This run uses the ASAP7 PDK with modified .lib files. The gates' delay, capacitance and power values were changed, so the results differ from those of the original ASAP7. The other PDK files (.lef, .gds, wire RC) are unchanged.

<file path="config.mk">
export PLATFORM = asap7
export DESIGN_NAME = pc_sequencer
export DESIGN_NICKNAME = d
export VERILOG_FILES = /design/src/rtl/pc_seq_pkg.sv /design/src/rtl/pc_next_calc.sv /design/src/rtl/pc_sequencer.sv
export SDC_FILE = /design/constraint.sdc
export NUM_CORES = 1
export LEC_CHECK = 0
export BUFFER_PORTS_ARGS = -buffer_cell BUFx2_ASAP7_75t_R
export CAP_MARGIN = 20
export CORE_UTILIZATION = 57
export CORNER = WC
export DETAILED_ROUTE_END_ITERATION = 7
export PLACE_DENSITY = 0.89
export SKIP_LAST_GASP = 1
export SYNTH_ARGS = -nofsm -noshare
export SYNTH_HDL_FRONTEND = slang
export SYNTH_SLANG_ARGS = --single-unit
export WC_NLDM_LIB_FILES = /design/modified/asap7sc7p5t_AO_RVT_SS_nldm_211120.lib /design/modified/asap7sc7p5t_INVBUF_RVT_SS_nldm_220122.lib /design/modified/asap7sc7p5t_OA_RVT_SS_nldm_211120.lib /design/modified/asap7sc7p5t_SIMPLE_RVT_SS_nldm_211120.lib /design/modified/asap7sc7p5t_SEQ_RVT_SS_nldm_220123.lib
</file>
<file path="constraint.sdc">
# times in ps, capacitances in fF
create_clock -name clk -period 1000 [get_ports clk]
set_input_delay 200 -clock clk [delete_from_list [all_inputs] [get_ports clk]]
set_output_delay 200 -clock clk [all_outputs]
set_load 1 [all_outputs]
</file>
<file path="src/rtl/pc_seq_pkg.sv">
// Shared types and constants for the program-counter sequencer.
// Holds the FSM state encoding, next-pc source select and default geometry.
package pc_seq_pkg;

    localparam int          PC_WIDTH     = 32;
    localparam logic [31:0] RESET_VECTOR = 32'h0000_0000;

    localparam logic [1:0] ST_IDLE  = 2'd0;
    localparam logic [1:0] ST_FETCH = 2'd1;
    localparam logic [1:0] ST_ISSUE = 2'd2;
    localparam logic [1:0] ST_HALT  = 2'd3;

    typedef enum logic [1:0] {
        IDLE  = ST_IDLE,
        FETCH = ST_FETCH,
        ISSUE = ST_ISSUE,
        HALT  = ST_HALT
    } state_e;

    typedef enum logic [1:0] {
        PC_HOLD   = 2'd0,
        PC_INC    = 2'd1,
        PC_BRANCH = 2'd2,
        PC_JUMP   = 2'd3
    } pc_sel_e;

endpackage

</file>
<file path="src/rtl/pc_next_calc.sv">
// Combinational next-pc selection: hold, increment, relative branch or absolute jump.
// Arithmetic wraps naturally at PC_WIDTH bits.
module pc_next_calc #(
    parameter int PC_WIDTH = pc_seq_pkg::PC_WIDTH
) (
    input  pc_seq_pkg::pc_sel_e  sel,
    input  logic [PC_WIDTH-1:0]  pc,
    input  logic [7:0]           branch_offset,
    input  logic [PC_WIDTH-1:0]  jump_target,
    output logic [PC_WIDTH-1:0]  next_pc
);
    import pc_seq_pkg::*;

    logic [PC_WIDTH-1:0] offset_ext_s;

    assign offset_ext_s = {{(PC_WIDTH-8){branch_offset[7]}}, branch_offset};

    // Select the next pc source
    always_comb begin
        next_pc = pc;
        case (sel)
            PC_HOLD:   next_pc = pc;
            PC_INC:    next_pc = pc + {{(PC_WIDTH-1){1'b0}}, 1'b1};
            PC_BRANCH: next_pc = pc + offset_ext_s;
            PC_JUMP:   next_pc = jump_target;
            default:   next_pc = pc;
        endcase
    end

endmodule

</file>
<file path="src/rtl/pc_sequencer.sv">
// Fetch/issue sequencer: walks IDLE/FETCH/ISSUE/HALT and owns the program counter.
// imem_req and instr_valid are registered from the next state so they track state exactly.
module pc_sequencer #(
    parameter int                RESET_VECTOR_W = 32,
    parameter int                PC_WIDTH       = pc_seq_pkg::PC_WIDTH,
    parameter logic [PC_WIDTH-1:0] RESET_VECTOR = PC_WIDTH'(pc_seq_pkg::RESET_VECTOR)
) (
    input  logic                clk,
    input  logic                reset,
    input  logic                start,
    output logic                imem_req,
    output logic [PC_WIDTH-1:0] imem_addr,
    input  logic                imem_ack,
    output logic                instr_valid,
    input  logic                branch_req,
    input  logic [7:0]          branch_offset,
    input  logic                jump_req,
    input  logic [PC_WIDTH-1:0] jump_target,
    input  logic                stall,
    input  logic                halt_req,
    output logic [PC_WIDTH-1:0] pc,
    output logic [1:0]          state
);
    import pc_seq_pkg::*;

    state_e              state_r;
    state_e              state_next_s;
    pc_sel_e             pc_sel_s;
    logic [PC_WIDTH-1:0] pc_r;
    logic [PC_WIDTH-1:0] pc_next_s;
    logic                imem_req_r;
    logic                instr_valid_r;

    pc_next_calc #(
        .PC_WIDTH (PC_WIDTH)
    ) u_pc_next_calc (
        .sel           (pc_sel_s),
        .pc            (pc_r),
        .branch_offset (branch_offset),
        .jump_target   (jump_target),
        .next_pc       (pc_next_s)
    );

    // Next-state and pc-source decode; control inputs matter only in ISSUE
    always_comb begin
        state_next_s = state_r;
        pc_sel_s     = PC_HOLD;
        case (state_r)
            IDLE: begin
                if (start) state_next_s = FETCH;
                else       state_next_s = IDLE;
            end
            FETCH: begin
                if (imem_ack) state_next_s = ISSUE;
                else          state_next_s = FETCH;
            end
            ISSUE: begin
                if (halt_req) begin
                    state_next_s = HALT;
                    pc_sel_s     = PC_HOLD;
                end else if (stall) begin
                    state_next_s = ISSUE;
                    pc_sel_s     = PC_HOLD;
                end else if (jump_req) begin
                    state_next_s = FETCH;
                    pc_sel_s     = PC_JUMP;
                end else if (branch_req) begin
                    state_next_s = FETCH;
                    pc_sel_s     = PC_BRANCH;
                end else begin
                    state_next_s = FETCH;
                    pc_sel_s     = PC_INC;
                end
            end
            HALT: begin
                if (start) state_next_s = FETCH;
                else       state_next_s = HALT;
            end
            default: begin
                state_next_s = IDLE;
                pc_sel_s     = PC_HOLD;
            end
        endcase
    end

    // State, pc and registered strobes
    always_ff @(posedge clk or posedge reset) begin
        if (reset) begin
            state_r       <= IDLE;
            pc_r          <= RESET_VECTOR;
            imem_req_r    <= 1'b0;
            instr_valid_r <= 1'b0;
        end else begin
            state_r       <= state_next_s;
            pc_r          <= pc_next_s;
            imem_req_r    <= (state_next_s == FETCH);
            instr_valid_r <= (state_next_s == ISSUE);
        end
    end

    assign imem_req    = imem_req_r;
    assign instr_valid = instr_valid_r;
    assign imem_addr   = pc_r;
    assign pc          = pc_r;
    assign state       = state_r;

endmodule
</file>
<file path="asap7_excerpts/config.mk">
# Excerpt of asap7/config.mk
# A value set with ?= is a default, which the design's own settings replace.
export DONT_USE_CELLS          = *x1p*_ASAP7* *xp*_ASAP7*
export DONT_USE_CELLS          += SDF* ICG*
export IO_PLACER_H             ?= M4
export IO_PLACER_V             ?= M5
export PLACE_DENSITY ?= 0.60
export MIN_ROUTING_LAYER       ?= M2
export MIN_CLK_ROUTING_LAYER   ?= M4
export MAX_ROUTING_LAYER       ?= M7
</file>
<file path="asap7_excerpts/tech.lef">
# Excerpt of asap7/lef/asap7_tech_1x_201209.lef
LAYER M2
  TYPE ROUTING ;
  DIRECTION HORIZONTAL ;
  WIDTH 0.018 ;
  PITCH 0.045 0.036 ;
END M2
LAYER M3
  TYPE ROUTING ;
  DIRECTION VERTICAL ;
  PITCH 0.036 ;
  WIDTH 0.018 ;
END M3
LAYER M4
  TYPE ROUTING ;
  DIRECTION HORIZONTAL ;
  PITCH 0.048 ;
  WIDTH 0.024 ;
END M4
LAYER M5
  TYPE ROUTING ;
  DIRECTION VERTICAL ;
  PITCH 0.048 ;
  WIDTH 0.024 ;
END M5
LAYER M6
  TYPE ROUTING ;
  DIRECTION HORIZONTAL ;
  PITCH 0.064 ;
  WIDTH 0.032 ;
END M6
LAYER M7
  TYPE ROUTING ;
  DIRECTION VERTICAL ;
  PITCH 0.064 ;
  WIDTH 0.032 ;
  TYPE ROUTING ;
  DIRECTION VERTICAL ;
END M7
# Excerpt of asap7/lef/asap7sc7p5t_28_R_1x_220121a.lef
SITE asap7sc7p5t
  CLASS CORE ;
  SIZE 0.054 BY 0.270 ;
END asap7sc7p5t
</file>
<file path="asap7_excerpts/setRC.tcl">
# Excerpt of asap7/setRC.tcl
# Resistance in kohm and capacitance in fF, per um of wire. Final timing uses extracted values instead.
set_layer_rc -layer M2 -resistance 4.62311E-02 -capacitance 1.84542E-01
set_layer_rc -layer M3 -resistance 3.63251E-02 -capacitance 1.53955E-01
set_layer_rc -layer M4 -resistance 2.03083E-02 -capacitance 1.89434E-01
set_layer_rc -layer M5 -resistance 1.93005E-02 -capacitance 1.71593E-01
set_layer_rc -layer M6 -resistance 1.18619E-02 -capacitance 1.76146E-01
set_layer_rc -layer M7 -resistance 1.25311E-02 -capacitance 1.47030E-01
set_wire_rc -signal -resistance 3.23151E-02 -capacitance 1.73323E-01
set_wire_rc -clock -resistance 5.13971E-02 -capacitance 1.44549E-01
</file>
<file path="asap7_excerpts/modified/cells.lib">
/* modified .lib: these are not the original PDK's values */
/* Excerpt of the modified library that the flow read. It holds, for a selection of cell families,
   the type with the most instances after synthesis of run 1. Some cells of the worst setup path
   after synthesis of run 1 are included. Some of that path's arcs have their delay table, with only
   the index points near the path's slews and loads. Of an arc's conditions, only those that set its
   delay on the path are kept. Further tables are examples, with their first few index points only.
   All files have the units and conditions of the first. Other cells, attributes and tables are
   omitted. */
/* /design/modified/asap7sc7p5t_AO_RVT_SS_nldm_211120.lib (modified) */
library (asap7sc7p5t_AO_RVT_SS_nldm_211120) {
  delay_model : table_lookup;
  capacitive_load_unit (1,ff);
  leakage_power_unit : "1pW";
  time_unit : "1ps";
  voltage_unit : "1V";
  nom_voltage : 0.63;
  lu_table_template (delay_template_7x7_x1) {
    variable_1 : input_net_transition;
    variable_2 : total_output_net_capacitance;
  }
  power_lut_template (power_template_7x7_x1) {
    variable_1 : input_transition_time;
    variable_2 : total_output_net_capacitance;
  }
  cell (AO21x1_ASAP7_75t_R) {
    area : 0.08748;
    leakage_power () {
      value : 1005.21;
    }
    pin (Y) {
      direction : output;
      function : "(A1 * A2) + (B)";
      max_capacitance : 46.08;
      internal_power () {
        related_pin : "B";
        when : "(!A1 * !A2)";
        rise_power (power_template_7x7_x1) {
          index_1 ("5, 10");
          index_2 ("0.72, 1.44");
          values ( \
            "0.11064, 0.11427", \
            "0.107435, 0.111205" \
          );
        }
      }
    }
    pin (A1) {
      direction : input;
      capacitance : 0.473346;
    }
    pin (A2) {
      direction : input;
      capacitance : 0.485992;
    }
    pin (B) {
      direction : input;
      capacitance : 0.48681;
    }
  }
  cell (AO221x1_ASAP7_75t_R) {
    area : 0.1458;
    pin (Y) {
      direction : output;
      function : "(A1 * A2) + (B1 * B2) + (C)";
      max_capacitance : 46.08;
      timing () {
        related_pin : "B2";
        timing_sense : positive_unate;
        timing_type : combinational;
        when : "(A1 * !A2 * B1 * !C)";
        cell_fall (delay_template_7x7_x1) {
          index_1 ("5, 10, 20");
          index_2 ("1.44, 2.88, 5.76");
          values ( \
            "54.7219, 65.1536, 83.0387", \
            "56.0964, 66.4774, 84.4172", \
            "58.7479, 69.1703, 87.0625" \
          );
        }
      }
    }
    pin (A1) {
      direction : input;
      capacitance : 0.402183;
    }
    pin (A2) {
      direction : input;
      capacitance : 0.372295;
    }
    pin (B1) {
      direction : input;
      capacitance : 0.444964;
    }
    pin (B2) {
      direction : input;
      capacitance : 0.414976;
    }
    pin (C) {
      direction : input;
      capacitance : 0.412063;
    }
  }
  cell (AO22x2_ASAP7_75t_R) {
    area : 0.1458;
    pin (Y) {
      direction : output;
      function : "(A1 * A2) + (B1 * B2)";
      max_capacitance : 92.16;
      timing () {
        related_pin : "B1";
        timing_sense : positive_unate;
        timing_type : combinational;
        when : "(!A1 * A2 * B2)";
        cell_fall (delay_template_7x7_x1) {
          index_1 ("10, 20, 40");
          index_2 ("1.44, 2.88");
          values ( \
            "46.6341, 52.861", \
            "49.878, 56.0992", \
            "57.2427, 63.4585" \
          );
        }
      }
    }
    pin (A1) {
      direction : input;
      capacitance : 0.433167;
    }
    pin (A2) {
      direction : input;
      capacitance : 0.475445;
    }
    pin (B1) {
      direction : input;
      capacitance : 0.463972;
    }
    pin (B2) {
      direction : input;
      capacitance : 0.50003;
    }
  }
}
/* /design/modified/asap7sc7p5t_INVBUF_RVT_SS_nldm_220122.lib (modified) */
library (asap7sc7p5t_INVBUF_RVT_SS_nldm_211120) {
  lu_table_template (delay_template_7x7_x1) {
    variable_1 : input_net_transition;
    variable_2 : total_output_net_capacitance;
  }
  power_lut_template (power_template_7x7_x1) {
    variable_1 : input_transition_time;
    variable_2 : total_output_net_capacitance;
  }
  cell (BUFx12f_ASAP7_75t_R) {
    area : 0.26244;
    pin (Y) {
      direction : output;
      function : "A";
      max_capacitance : 368.64;
      timing () {
        related_pin : "A";
        timing_sense : positive_unate;
        timing_type : combinational;
        cell_fall (delay_template_7x7_x1) {
          index_1 ("10, 20, 40");
          index_2 ("5.76, 11.52, 23.04");
          values ( \
            "23.2037, 26.3618, 31.701", \
            "26.444, 29.6115, 34.8928", \
            "32.6737, 35.914, 41.2288" \
          );
        }
      }
    }
    pin (A) {
      direction : input;
      capacitance : 2.56743;
    }
  }
  cell (BUFx2_ASAP7_75t_R) {
    area : 0.0729;
    leakage_power () {
      value : 1640.73;
    }
    pin (Y) {
      direction : output;
      function : "A";
      max_capacitance : 92.16;
      internal_power () {
        related_pin : "A";
        rise_power (power_template_7x7_x1) {
          index_1 ("5, 10");
          index_2 ("1.44, 2.88");
          values ( \
            "0.171168, 0.178964", \
            "0.168801, 0.176336" \
          );
        }
      }
    }
    pin (A) {
      direction : input;
      capacitance : 0.59767;
    }
  }
  cell (INVx1_ASAP7_75t_R) {
    area : 0.04374;
    leakage_power () {
      value : 558.655;
    }
    pin (Y) {
      direction : output;
      function : "!A";
      max_capacitance : 46.08;
      timing () {
        related_pin : "A";
        timing_sense : negative_unate;
        timing_type : combinational;
        cell_rise (delay_template_7x7_x1) {
          index_1 ("5, 10, 20");
          index_2 ("0.72, 1.44");
          values ( \
            "11.2277, 16.5243", \
            "13.2272, 18.5604", \
            "17.1873, 22.6325" \
          );
        }
      }
    }
    pin (A) {
      direction : input;
      capacitance : 0.61928;
    }
  }
}
/* /design/modified/asap7sc7p5t_OA_RVT_SS_nldm_211120.lib (modified) */
library (asap7sc7p5t_OA_RVT_SS_nldm_211120) {
  lu_table_template (delay_template_7x7_x1) {
    variable_1 : input_net_transition;
    variable_2 : total_output_net_capacitance;
  }
  cell (OA21x2_ASAP7_75t_R) {
    area : 0.10206;
    leakage_power () {
      value : 1397.58;
    }
    pin (Y) {
      direction : output;
      function : "(A1 * B) + (A2 * B)";
      max_capacitance : 92.16;
      timing () {
        related_pin : "A1";
        timing_sense : positive_unate;
        timing_type : combinational;
        cell_rise (delay_template_7x7_x1) {
          index_1 ("5, 10, 20");
          index_2 ("1.44, 2.88");
          values ( \
            "25.9697, 30.9596", \
            "27.2864, 32.2832", \
            "30.2554, 35.2284" \
          );
        }
      }
    }
    pin (A1) {
      direction : input;
      capacitance : 0.636126;
    }
    pin (A2) {
      direction : input;
      capacitance : 0.673226;
    }
    pin (B) {
      direction : input;
      capacitance : 0.659194;
    }
  }
}
/* /design/modified/asap7sc7p5t_SIMPLE_RVT_SS_nldm_211120.lib (modified) */
library (asap7sc7p5t_SIMPLE_RVT_SS_nldm_211120) {
  lu_table_template (delay_template_7x7_x1) {
    variable_1 : input_net_transition;
    variable_2 : total_output_net_capacitance;
  }
  cell (AND2x2_ASAP7_75t_R) {
    area : 0.08748;
    leakage_power () {
      value : 1332.49;
    }
    pin (Y) {
      direction : output;
      function : "(A * B)";
      max_capacitance : 92.16;
      timing () {
        related_pin : "A";
        timing_sense : positive_unate;
        timing_type : combinational;
        cell_rise (delay_template_7x7_x1) {
          index_1 ("5, 10, 20");
          index_2 ("1.44, 2.88, 5.76");
          values ( \
            "24.3652, 29.2507, 37.8555", \
            "25.593, 30.4761, 39.0869", \
            "27.8486, 32.7165, 41.3246" \
          );
        }
      }
    }
    pin (A) {
      direction : input;
      capacitance : 0.434071;
    }
    pin (B) {
      direction : input;
      capacitance : 0.475676;
    }
  }
  cell (MAJx2_ASAP7_75t_R) {
    area : 0.13122;
    leakage_power () {
      value : 2421.59;
    }
    pin (Y) {
      direction : output;
      function : "(A * B) + (A * C) + (B * C)";
      max_capacitance : 92.16;
      timing () {
        related_pin : "A";
        timing_sense : positive_unate;
        timing_type : combinational;
        cell_rise (delay_template_7x7_x1) {
          index_1 ("5, 10, 20");
          index_2 ("1.44, 2.88");
          values ( \
            "24.7338, 29.3276", \
            "25.9236, 30.5046", \
            "28.4173, 32.9883" \
          );
        }
      }
    }
    pin (A) {
      direction : input;
      capacitance : 0.466939;
    }
    pin (B) {
      direction : input;
      capacitance : 0.878833;
    }
    pin (C) {
      direction : input;
      capacitance : 0.741402;
    }
  }
  cell (NAND2x1_ASAP7_75t_R) {
    area : 0.08748;
    leakage_power () {
      value : 1060.7;
    }
    pin (Y) {
      direction : output;
      function : "(!A) + (!B)";
      max_capacitance : 46.08;
      timing () {
        related_pin : "A";
        timing_sense : negative_unate;
        timing_type : combinational;
        cell_rise (delay_template_7x7_x1) {
          index_1 ("5, 10, 20");
          index_2 ("0.72, 1.44");
          values ( \
            "18.2664, 24.0584", \
            "20.2728, 26.1146", \
            "24.5899, 30.3962" \
          );
        }
      }
    }
    pin (A) {
      direction : input;
      capacitance : 0.934148;
    }
    pin (B) {
      direction : input;
      capacitance : 0.933688;
    }
  }
  cell (NOR2x1_ASAP7_75t_R) {
    area : 0.08748;
    leakage_power () {
      value : 825.043;
    }
    pin (Y) {
      direction : output;
      function : "(!A * !B)";
      max_capacitance : 46.08;
      timing () {
        related_pin : "A";
        timing_sense : negative_unate;
        timing_type : combinational;
        cell_rise (delay_template_7x7_x1) {
          index_1 ("5, 10");
          index_2 ("0.72, 1.44");
          values ( \
            "16.1759, 21.57", \
            "18.0691, 23.5032" \
          );
        }
      }
    }
    pin (A) {
      direction : input;
      capacitance : 1.13765;
    }
    pin (B) {
      direction : input;
      capacitance : 1.15634;
    }
  }
  cell (OR3x1_ASAP7_75t_R) {
    area : 0.08748;
    leakage_power () {
      value : 1117.62;
    }
    pin (Y) {
      direction : output;
      function : "(A) + (B) + (C)";
      max_capacitance : 46.08;
    }
    pin (A) {
      direction : input;
      capacitance : 0.52172;
    }
    pin (B) {
      direction : input;
      capacitance : 0.485358;
    }
    pin (C) {
      direction : input;
      capacitance : 0.485853;
    }
  }
  cell (OR5x1_ASAP7_75t_R) {
    area : 0.11664;
    pin (Y) {
      direction : output;
      function : "(A) + (B) + (C) + (D) + (E)";
      max_capacitance : 46.08;
      timing () {
        related_pin : "E";
        timing_sense : positive_unate;
        timing_type : combinational;
        cell_fall (delay_template_7x7_x1) {
          index_1 ("20, 40, 80");
          index_2 ("0.72, 1.44");
          values ( \
            "74.4505, 81.6026", \
            "77.5647, 84.713", \
            "82.7924, 89.9137" \
          );
        }
      }
    }
    pin (A) {
      direction : input;
      capacitance : 0.458905;
    }
    pin (B) {
      direction : input;
      capacitance : 0.413002;
    }
    pin (C) {
      direction : input;
      capacitance : 0.411534;
    }
    pin (D) {
      direction : input;
      capacitance : 0.41275;
    }
    pin (E) {
      direction : input;
      capacitance : 0.448086;
    }
  }
  cell (TIEHIx1_ASAP7_75t_R) {
    area : 0.04374;
    leakage_power () {
      value : 0.688397;
    }
    pin (H) {
      direction : output;
      function : "1";
    }
  }
  cell (XNOR2x2_ASAP7_75t_R) {
    area : 0.16038;
    leakage_power () {
      value : 1639.98;
    }
    pin (Y) {
      direction : output;
      function : "(A * B) + (!A * !B)";
      max_capacitance : 92.16;
      timing () {
        related_pin : "A";
        timing_sense : positive_unate;
        timing_type : combinational;
        when : "B";
        cell_rise (delay_template_7x7_x1) {
          index_1 ("5, 10");
          index_2 ("1.44, 2.88");
          values ( \
            "47.0498, 55.7329", \
            "49.0024, 57.6885" \
          );
        }
      }
    }
    pin (A) {
      direction : input;
      capacitance : 0.739797;
    }
    pin (B) {
      direction : input;
      capacitance : 0.704209;
    }
  }
}
/* /design/modified/asap7sc7p5t_SEQ_RVT_SS_nldm_220123.lib (modified) */
library (asap7sc7p5t_SEQ_RVT_SS_nldm_220123) {
  lu_table_template (delay_template_7x7) {
    variable_1 : input_net_transition;
    variable_2 : total_output_net_capacitance;
  }
  power_lut_template (passive_power_template_7x1) {
    variable_1 : input_transition_time;
  }
  cell (DFFASRHQNx1_ASAP7_75t_R) {
    area : 0.37908;
    leakage_power () {
      value : 4284.7;
    }
    pin (QN) {
      direction : output;
      function : "IQN";
      max_capacitance : 46.08;
      timing () {
        related_pin : "CLK";
        timing_sense : non_unate;
        timing_type : rising_edge;
        cell_rise (delay_template_7x7) {
          index_1 ("5, 10");
          index_2 ("0.72, 1.44");
          values ( \
            "61.083, 67.6689", \
            "62.575, 69.1729" \
          );
        }
      }
    }
    pin (CLK) {
      direction : input;
      capacitance : 0.460021;
      internal_power () {
        when : "(!D * !RESETN * !SETN * !QN)";
        rise_power (passive_power_template_7x1) {
          index_1 ("5, 10, 20");
          values ( \
            "0.203777, 0.202268, 0.199878" \
          );
        }
      }
    }
    pin (D) {
      direction : input;
      capacitance : 0.55948;
    }
    pin (RESETN) {
      direction : input;
      capacitance : 0.746267;
    }
    pin (SETN) {
      direction : input;
      capacitance : 1.08799;
    }
    ff (IQN,IQNN) {
      clear : "!SETN";
      clocked_on : "CLK";
      next_state : "!D";
      preset : "!RESETN";
    }
  }
}
</file>
(results with the modified .lib)
# Use of the excerpt's cells after synthesis of run 1
# synth_cells_by_type
cell	n	area_um2
BUFx2	74	5.395
INVx1	57	2.493
AO21x1	49	4.287
AND2x2	38	3.324
DFFASRHQNx1	36	13.647
NOR2x1	29	2.537
OA21x2	28	2.858
XNOR2x2	26	4.170
NAND2x1	17	1.487
OR3x1	17	1.487
AO221x1	7	1.021
OR5x1	6	0.700
BUFx12f	1	0.262
AO22x2	1	0.146
MAJx2	1	0.131
TIEHIx1	1	0.044
other types (24)	213	25.136
total	601	69.124

# Slew, load and delay along the worst setup path after synthesis of run 1
# No wires, ideal clock.
# synth_path_start
kind	in2reg
input_arrival_ps	200.0
# synth_arcs
cell	pins	edge_in_out	input_transition_ps	fanout	load_cap_fF	cell_delay_ps	t_out_ps
OR2x2	A to Y	fall to fall	0.0	4	1.90	36.1	236.1
OR5x1	E to Y	fall to fall	20.1	1	1.32	80.4	316.5
BUFx6f	A to Y	fall to fall	33.5	6	5.78	33.5	350.1
BUFx12f	A to Y	fall to fall	15.9	10	5.45	24.9	375.0
AO221x1	B2 to Y	fall to fall	11.4	3	2.71	65.7	440.7
OR4x1	B to Y	fall to fall	44.3	2	1.64	69.5	510.2
AO21x1	B to Y	fall to fall	32.5	2	0.93	45.1	555.3
AO21x2	A1 to Y	fall to fall	21.3	4	3.24	55.0	610.3
AO21x1	A1 to Y	fall to fall	30.8	1	0.39	40.3	650.6
AO32x1	A3 to Y	fall to fall	14.3	2	1.42	60.0	710.6
AO22x1	B1 to Y	fall to fall	29.3	1	0.46	49.0	759.6
AO22x2	B1 to Y	fall to fall	17.5	1	0.55	45.2	804.8
# synth_path_end
arrival_ps	804.8
required_time_ps	989.8
path_slack_ps	184.9

(results with the modified .lib)
==> results of run 1 <==
## cell type report
| type | instances | area (sq um) |
|---|---|---|
| Sequential cell | 36 | 13.6 |
| Multi-Input combinational cell | 430 | 47.1 |
| Tie cell | 36 | 1.57 |
| Fill cell | 638 | 40.7 |
| Tap cell | 80 | 2.33 |
| Clock buffer | 8 | 1.09 |
| Timing Repair Buffer | 128 | 9.36 |
| Inverter | 58 | 2.58 |
## cells by family after synthesis
| family | share of synthesized area [%] |
|---|---|
| simple gates | 27.5 |
| other cells | 0.0633 |
| fa+ha+maj | 0.190 |
| flops | 19.7 |
| xor+xnor | 6.54 |
| compound gates | 33.9 |
| buf+inv | 12.1 |
## registers in the layout (all words and copies together), names as in the netlist
register	count
imem_req	1
imem_addr	32
state	2
instr_valid	1
## power groups by stage
stage / combinational [W] / sequential, W / clock, W
after floorplan: 0.000203 / 0.0000716 / 0
after CTS: 0.000229 / 0.0000861 / 0.0000333
after detailed placement: 0.000228 / 0.0000868 / 0
after global placement: 0.000225 / 0.0000859 / 0
after global routing: 0.000239 / 0.0000885 / 0.0000343
final: 0.000230 / 0.0000873 / 0.0000335
## metrics by stage
stage	util [%]	worst slack (ps)	area, sq um
floorplan	-	185	70.7
global placement	64.7	70.3	76.6
detailed placement	64.7	56.1	76.6
CTS	65.6	135	77.7
global route	65.6	109	77.7
finish	65.6	124	77.7
## cell usage in the layout, fill, tap and decap left out, types with 3 or more instances in the layout
| cell type | n |
|---|---|
| DFFASRHQNx1 | 36 |
| AO21x1 | 49 |
| INVx1 | 55 |
| OA21x2 | 28 |
| AO32x1 | 9 |
| XNOR2x2 | 26 |
| OR5x1 | 6 |
| AND3x1 | 28 |
| AOI211x1 | 4 |
| AND5x1 | 7 |
| BUFx4 | 5 |
| AO221x1 | 7 |
| AO22x1 | 24 |
| OAI22x1 | 7 |
| OAI21x1 | 26 |
| NOR3x1 | 3 |
| AOI21x1 | 11 |
| AO211x2 | 3 |
| NOR2x1 | 29 |
| TIEHIx1 | 36 |
| AOI22x1 | 11 |
| OR2x2 | 13 |
| AND4x1 | 30 |
| AND2x2 | 38 |
| OR4x1 | 12 |
| INVx2 | 3 |
| OA211x2 | 13 |
| OR3x1 | 17 |
| BUFx2 | 126 |
| NAND2x1 | 17 |
## critical path, delay by kind of cell
kind,cells,cell delay (ps)
AOI/OAI and AO/OA,5,264
buffers and inverters,3,193
and+or+nand+nor,5,283
## metal layers
metal | vias up | routed length (um) | share of wire [%]
M3 | 553 | 924 | 53
M1 | 2291 | - | -
M5 | 0 | 63 | 3.6
M6 | 0 | 0 | 0
M4 | 86 | 237 | 14
M7 | - | 0 | 0
M2 | 3319 | 507 | 29
## path summary, 6_finish.rpt
| path | to | start | slack, ps | cells past startpoint |
|---|---|---|---|---|
| min in group asynchronous | imem_addr[24]$_DFFE_PP0N_ | reset | 212 | 3 |
| max in group asynchronous | imem_addr[4]$_DFFE_PP0N_ | reset | 737 | 3 |
| worst min register to register | imem_addr[19]$_DFFE_PP0N_ | imem_addr[19]$_DFFE_PP0N_ | 93 | 1 |
| worst min-delay path | imem_addr[19]$_DFFE_PP0N_ | imem_addr[19]$_DFFE_PP0N_ | 93 | 1 |
| worst max-delay path | imem_addr[31]$_DFFE_PP0N_ | halt_req | 124 | 13 |
| worst max register to register | imem_addr[31]$_DFFE_PP0N_ | state[0]$_DFF_PP0_ | 195 | 12 |
==> qor.csv, run 1 <==
metric,value,unit
outcome,"finished, final reports clean",
Synth-to-Final Area Change,12.4,%
register area share after synthesis,19.7,%
die footprint,169,sq um
Final Skew,4.52,ps
clock power share,9.6,%
commonest register cell after synthesis,DFFASRHQNx1,
Hold Slack,92.6,ps
post_cts resized,0,
final period utilization,87.6,%
CTS Hold Bufs,0,
CTS root buf,BUFx4,
share of layout cells above drive strength 1,38.4,%
Yosys reg bits,36,
Chip Width,13.0,um
Final #Nets,743,
async set-reset flop share out of synthesis,100,%
top post-synthesis cells by area,"DFFASRHQNx1 20%, BUFx2 7.8%, AO21x1 6.2%, XNOR2x2 6.0%, AND2x2 4.8%",
Hold Fails Final Rpt,0,
max-slew violations,0,
Flop pwr share,24.9,%
"Setup Fix Bufs, Post-CTS",0,
internal power,0.000200,W
vias,6249,
Yosys top cell area share,19.7,%
normalized max-slew margin,23.9,%
crit path kind,input port to flop,
synth warn,1,
Fmax achieved,1140,MHz
Top Ports,116,
Final Critical Period,876,ps
H-tree depth,2,
Initial Util,58.4,%
1st-iter DRT viols,159,
"Clk Latency, worst-skew pair",76,ps
1st-pass router iterations,4,
top-count cell post-synth,BUFx2,
post-synthesis cell count,601,
routing usage on M3,28.0,%
worst-path cell chain,"BUFx2, OR2x2, OR5x1, BUFx2, NAND2x1, BUFx3, AOI21x1, NOR2x1, AO21x2, NOR2x1, AO32x1, AO22x1, AO22x2",
Final ANT Viol Nets,0,
DR DRC count,0,
power per cell area,4510,nW/um^2
Comb pwr share,65.5,%
Avg Synthesized Cell Area,0.115,sq um
max-cap violations,0,
grt M2 use,24.8,%
"CTS clk-pin slew, worst paths",35,ps
# placed instances,768,
WL final,1730,um
"non-filler cells, final",776,
Overall Power,0.000350,W
CP max stage delay,118,ps
Leak,570,nW
DP HPWL,1330,um
switching power,0.000150,W
distinct cell type count after synthesis,40,
CTS sink count,36,
Slowest cell on crit path,OR5x1,
Routed WL per cell,2.23,um
TritonCTS clock tree,built,
Die Y,13.0,um
n_diodes,0,
num rows,40,
leading area contributor after synthesis,DFFASRHQNx1,
Min-Delay Path Class,flop to flop,
CP Max Fanout,31,
layer with the highest usage,M3,
endpoint class of the critical path,flop,
unrepaired setup endpoints after global routing,false,
Worst Max-Slew Pin Slew,243,ps
vias in the first global route,5861,
Net Sw Frac,42.9,%
Worst EP arrival,945,ps
GP Congestion,0.620,
Commonest cells post-synth,"74 x BUFx2, 57 x INVx1, 49 x AO21x1",
maximum vdd drop,2.38,mV
Via-to-Cell Ratio,8.05,
number of port buffers,115,
core region area,118,sq um
gr usage total,12.3,%
total CTS buffers,5,
Max Buffers Root-to-Sink,2,
Critical Path Start Type,input port,
first-pass GRT wire length,2730,um
final setup vio count,0,
Setup TNS,0,ps
M4 Use GR,3.52,%
largest net degree at the start of global routing,37,
WP data required,1069,ps
total grt overflow,0,
post-synthesis cell area,69.1,sq um
No activity file was read; power rests on OpenSTA's default activity.
==> inputs of run 2 (changes only) <==
--- a/config.mk
+++ b/config.mk
@@ -5,6 +5,7 @@
 export SDC_FILE = /design/constraint.sdc
 export NUM_CORES = 1
 export LEC_CHECK = 0
+export ABC_AREA = 1
 export BUFFER_PORTS_ARGS = -buffer_cell BUFx2_ASAP7_75t_R
 export CAP_MARGIN = 20
 export CORE_UTILIZATION = 57
(results with the modified .lib)
==> qor.csv, run 2 <==
metric,value,unit
"CP delay by family, top",simple AND/OR/NAND/NOR gates,
DP HPWL,1320,um
commonest register cell after synthesis,DFFASRHQNx1,
Initial Util,58.7,%
top post-synthesis cells by area,"DFFASRHQNx1 19%, OAI21x1 18%, AND2x2 14%, NAND2x1 7.6%, AOI21x1 6.3%",
Final #Nets,797,
CP Max Fanout,22,
vias in the first global route,5700,
fillcell total,627,
CTS root buf,BUFx4,
total grt overflow,0,
synth warn,1,
Via-to-Cell Ratio,6.90,
Final ANT Viol Nets,0,
max-cap violations,0,
power per cell area,5410,nW/um^2
vias,5729,
Top Ports,116,
Max Buffers Root-to-Sink,2,
Worst R2R Start,state[1]$_DFF_PP0_,
n_diodes,0,
WL final,1600,um
pre-CTS setup slack,173,ps
Yosys top cell area share,19.4,%
Slowest cell on crit path,AOI21x1,
Hold Fails Final Rpt,0,
H-tree depth,2,
distinct cell type count after synthesis,31,
endpoint class of the critical path,flop,
1st-pass router iterations,4,
top-count cell post-synth,AND2x2,
WP data required,1051,ps
final period utilization,75.1,%
Bufs and invs on worst path,3,
WL M2,486,um
max-slew violations,0,
"Setup Fix Bufs, Post-CTS",0,
Fmax achieved,1330,MHz
Leak,603,nW
M3 WL,828,um
Min-Delay Path Class,flop to flop,
DR DRC count,0,
Setup TNS,0,ps
Yosys reg bits,36,
unrepaired setup endpoints after global routing,false,
maximum vdd drop,2.71,mV
Routed WL per cell,1.93,um
M4 routed WL,209,um
Largest register FFs,32,
1st-iter DRT viols,71,
largest net degree at the start of global routing,37,
# placed instances,822,
Synth-to-Final Area Change,13.8,%
TritonCTS clock tree,built,
dpl cell area,78.8,sq um
Worst EP arrival,802,ps
number of port buffers,115,
"CTS clk-pin slew, worst paths",34,ps
Worst Max-Slew Pin Slew,251,ps
Die Y,13.1,um
normalized max-slew margin,21.7,%
final instance area,79.9,sq um
worst-path cell chain,"BUFx2, NOR2x1, AND2x4, AOI21x1, BUFx6f, NAND2x1, AND2x2, NAND2x2, INVx1, NAND2x2, NOR2x2, AND2x4, OAI21x1, NAND2x2, AND2x4, OAI21x1",
total CTS buffers,5,
crit path kind,input port to flop,
GP Congestion,0.627,
Critical Path Start Type,input port,
die footprint,172,sq um
CP max stage delay,86,ps
gr usage total,11.6,%
"Clk Latency, worst-skew pair",76,ps
CTS Hold Bufs,0,
final setup vio count,0,
async set-reset flop share out of synthesis,100,%
share of layout cells above drive strength 1,39.3,%
Final Skew,4.66,ps
"commonest non-fill, non-tap cell in the layout",BUFx2,
first-pass GRT wire length,2590,um
post-synthesis cell count,636,
core region area,120,sq um
Commonest cells post-synth,"110 x AND2x2, 108 x OAI21x1, 94 x INVx1",
num rows,40,
register area share after synthesis,19.4,%
crit path launch,halt_req,
post-synthesis cell area,70.2,sq um
leading area contributor after synthesis,DFFASRHQNx1,
setup ws final,249,ps
"commonest non-fill, non-tap cells in the layout","120 x BUFx2, 110 x AND2x2, 108 x OAI21x1",
"non-filler cells, final",830,
Chip Width,13.1,um
Final Critical Period,751,ps
beginning of the worst hold path,imem_addr[28]$_DFFE_PP0N_,
outcome,"finished, final reports clean",
Avg Synthesized Cell Area,0.110,sq um
CTS sink count,36,
post_cts resized,0,
==> run 2: cell count changes after synthesis, sizes merged, moves of 28 or more <==
cell | previous run | this run
OAI21 | 26 | 108
NAND2 | 17 | 70
AO21 | 50 | 19
INV | 58 | 98
AND4 | 30 | 1
AND2 | 38 | 117
XNOR2 | 28 | 0
==> run 2: power by group <==
group	total [W]	switching, W	internal (W)
clock network	0.0000330	0.0000126	0.0000203
logic	0.000332	0.000176	0.000156
registers	0.0000667	0.0000136	0.0000530
==> run 2: area by class of cell <==
type	instances	area, sq um	area share [%]
multi-input combinational	450	47.8	59.9
inverter	98	4.42	5.53
sequential	36	13.6	17.1
tie	36	1.57	1.97
clock buffer	8	1.09	1.37
tap	80	2.33	2.92
timing repair buffer	122	8.98	11.2
==> run 2: logic make-up (layout without fill, tap and decap cells) <==
group                     count (synthesis)  count (layout)  share of synthesized area, %
buffers and inverters                   149             228                          12.4
DFF                                      36              36                          19.4
xor gates and xnor gates                 13              13                          3.07
and+or+nand+nor                         224             224                          29.7
AOI/OAI and AO/OA                       213             213                          35.3
other                                     1              36                        0.0623
==> run 2: through the flow <==
stage	power (W)	util, %	hold slack [ps]
after CTS	0.000433	66.8	112
final	0.000432	66.8	110
after global placement	0.000394	65.9	111
after global routing	0.000450	66.8	120
after detailed placement	0.000399	65.9	112
after floorplan	0.000349	-	106
==> run 2: tightest hold or removal path, delay by kind of cell (launching register included) <==
family / cells / cell delay, ps
buf+inv: 1 / 25
flops: 1 / 70
compound gates: 2 / 37
==> run 2: path summary, 6_finish.rpt <==
check                                            end  slack, ps  cells past startpoint
max                        imem_addr[29]$_DFFE_PP0N_        249                     16
min                        imem_addr[28]$_DFFE_PP0N_        110                      3
max reg2reg                imem_addr[29]$_DFFE_PP0N_        295                     16
min reg2reg                imem_addr[28]$_DFFE_PP0N_        110                      3
max in group asynchronous   imem_addr[8]$_DFFE_PP0N_        736                      3
min in group asynchronous         state[0]$_DFF_PP0_        212                      3
==> run 2: metal layers <==
metal	GRT usage (%)	vias to the layer above
M1	-	2206
M2	24.3	3017
M3	25.9	422
M4	2.91	80
M5	3.18	2
M6	0	2
M7	0	-
==> inputs of run 3 (changes only) <==
--- a/config.mk
+++ b/config.mk
@@ -8,10 +8,10 @@
 export ABC_AREA = 1
 export BUFFER_PORTS_ARGS = -buffer_cell BUFx2_ASAP7_75t_R
 export CAP_MARGIN = 20
-export CORE_UTILIZATION = 57
+export CORE_UTILIZATION = 52
 export CORNER = WC
 export DETAILED_ROUTE_END_ITERATION = 7
-export PLACE_DENSITY = 0.89
+export PLACE_DENSITY = 0.85
 export SKIP_LAST_GASP = 1
 export SYNTH_ARGS = -nofsm -noshare
 export SYNTH_HDL_FRONTEND = slang
==> constraint.sdc (replaced) <==
# times in ps, capacitances in fF
create_clock -name clk -period 610 [get_ports clk]
set_input_delay 122 -clock clk [delete_from_list [all_inputs] [get_ports clk]]
set_output_delay 122 -clock clk [all_outputs]
set_load 1 [all_outputs]
(results with the modified .lib)
==> qor.csv, run 3 (synthesis results as in run 2) <==
metric,value,unit
GP Congestion,0.609,
unrepaired setup endpoints after global routing,true,
DR DRC count,0,
power per cell area,8720,nW/um^2
Min-Delay Path Class,input port to flop,
"CTS clk-pin slew, worst paths",35,ps
gr usage total,11.5,%
largest net degree at the start of global routing,22,
"CP delay by family, top",compound AO/OA/AOI/OAI gates,
Routed WL per cell,1.85,um
Final ANT Viol Nets,0,
final period utilization,96.9,%
WL M2,545,um
total CTS buffers,5,
Hold Fails Final Rpt,0,
Worst EP arrival,647,ps
number of port buffers,115,
CTS root buf,BUFx4,
normalized max-slew margin,35.4,%
max-cap violations,0,
WL final,1700,um
first-pass GRT wire length,2730,um
1st-iter DRT viols,60,
share of layout cells above drive strength 1,45.6,%
Final Critical Period,591,ps
CTS sink count,36,
Slowest cell on crit path,DFFASRHQNx1,
vias,6130,
Most common cell on crit path,OAI21x1,
die footprint,185,sq um
Hold Slack,71.9,ps
worst-path cell chain,"INVx4, AND2x4, AND2x4, BUFx3, AOI21x1, NAND2x1, NAND2x1, NOR2x1, OAI21x1, OAI21x1, AOI21x1, OAI21x1, AND2x2, OAI21x1",
"commonest non-fill, non-tap cells in the layout","189 x BUFx2, 110 x AND2x2, 108 x OAI21x1",
outcome,"finished, final reports clean",
CP max stage delay,92,ps
CP Max Fanout,8,
Critical Path Start Type,flop,
TritonCTS clock tree,built,
Largest register FFs,32,
final setup vio count,0,
Fmax achieved,1690,MHz
Final Skew,6.40,ps
max-slew violations,0,
Final #Nets,881,
M3 WL,892,um
Chip Width,13.6,um
setup ws final,18.9,ps
"commonest non-fill, non-tap cell in the layout",BUFx2,
total grt overflow,0,
maximum vdd drop,2.67,mV
H-tree depth,2,
num rows,42,
Worst Max-Slew Pin Slew,207,ps
Synth-to-Final Area Change,23.2,%
endpoint class of the critical path,flop,
pre-CTS setup slack,-32.9,ps
DP HPWL,1450,um
M4 routed WL,204,um
WP data required,666,ps
1st-pass router iterations,4,
Overall Power,0.000754,W
CTS Hold Bufs,0,
Leak,715,nW
Top Ports,116,
Initial Util,53.6,%
Die Y,13.6,um
Bufs and invs on worst path,2,
Via-to-Cell Ratio,6.68,
vias in the first global route,5991,
crit path kind,flop to flop,
"Clk Latency, worst-skew pair",78,ps
n_diodes,0,
core region area,131,sq um
Max Buffers Root-to-Sink,2,
run 3: changes by cell type in the layout (fill, tap and decap cells not counted), sizes merged:
cell / delta
INV: +1
BUF: +83
run 3: area by class of cell:
class	count	area, sq um
tie	36	1.57
fill	706	44.6
timing repair buffer	206	15.7
clock inverter	1	0.0729
sequential	36	13.6
tap	84	2.45
multi-input combinational	450	47.9
clock buffer	7	0.787
inverter	98	4.42
run 3: worst paths after layout:
check                                     startpoint                        end  slack (ps)  cells after the start
min in group asynchronous                      reset   imem_addr[1]$_DFFE_PP0N_          83                      2
max in group asynchronous                      reset   imem_addr[9]$_DFFE_PP0N_         377                      3
min                                  jump_target[24]  imem_addr[24]$_DFFE_PP0N_          72                      3
min reg2reg                imem_addr[28]$_DFFE_PP0N_  imem_addr[28]$_DFFE_PP0N_         113                      3
max reg2reg                       state[1]$_DFF_PP0_  imem_addr[27]$_DFFE_PP0N_          19                     14
max                               state[1]$_DFF_PP0_  imem_addr[27]$_DFFE_PP0N_          19                     14
run 3: repair_timing:
| item | CTS | global route |
|---|---|---|
| endpoints found under the setup margin | 0 | 10 |
| setup buffers | 0 | 5 |
| resized for setup | 0 | 2 |
| endpoints found under the hold margin | 0 | 0 |
run 3: worst register-to-register path, stage by stage (launching register included):
cell         delay, ps
DFFASRHQNx1         92
INVx4               24
AND2x4              31
AND2x4              25
BUFx3               35
AOI21x1             28
NAND2x1             32
NAND2x1             46
NOR2x1              40
OAI21x1             41
OAI21x1             30
AOI21x1             62
OAI21x1             35
AND2x2              35
OAI21x1             15
run 3: report_power, final:
group          internal [W]   total, W  leakage (nW)  switching, W
Clock             0.0000234  0.0000448          12.5     0.0000214
Combinational      0.000297   0.000600           615      0.000302
Sequential        0.0000868   0.000109          87.5     0.0000226
Total              0.000407   0.000754           715      0.000346
run 3: layer usage:
layer  up-vias  track usage [%]  part of all wire, %
M5           0             2.65                  3.5
M7           -                0                    0
M4          70             3.70                   12
M6           0                0                    0
M3         415             25.8                   52
M2        3272             23.5                   32
M1        2373                -                    -
run 3: metrics by stage:
stage	TNS, ps	instance area, sq um	utilization (%)	cells
6_report	0	86.5	66.0	918
5_1_grt	-8.29	86.5	66.0	918
4_1_cts	0	85.9	65.6	913
3_5_place_dp	-341	85.1	64.9	905
3_3_place_gp	-87.3	85.1	64.9	905
2_1_floorplan	0	71.7	-	671
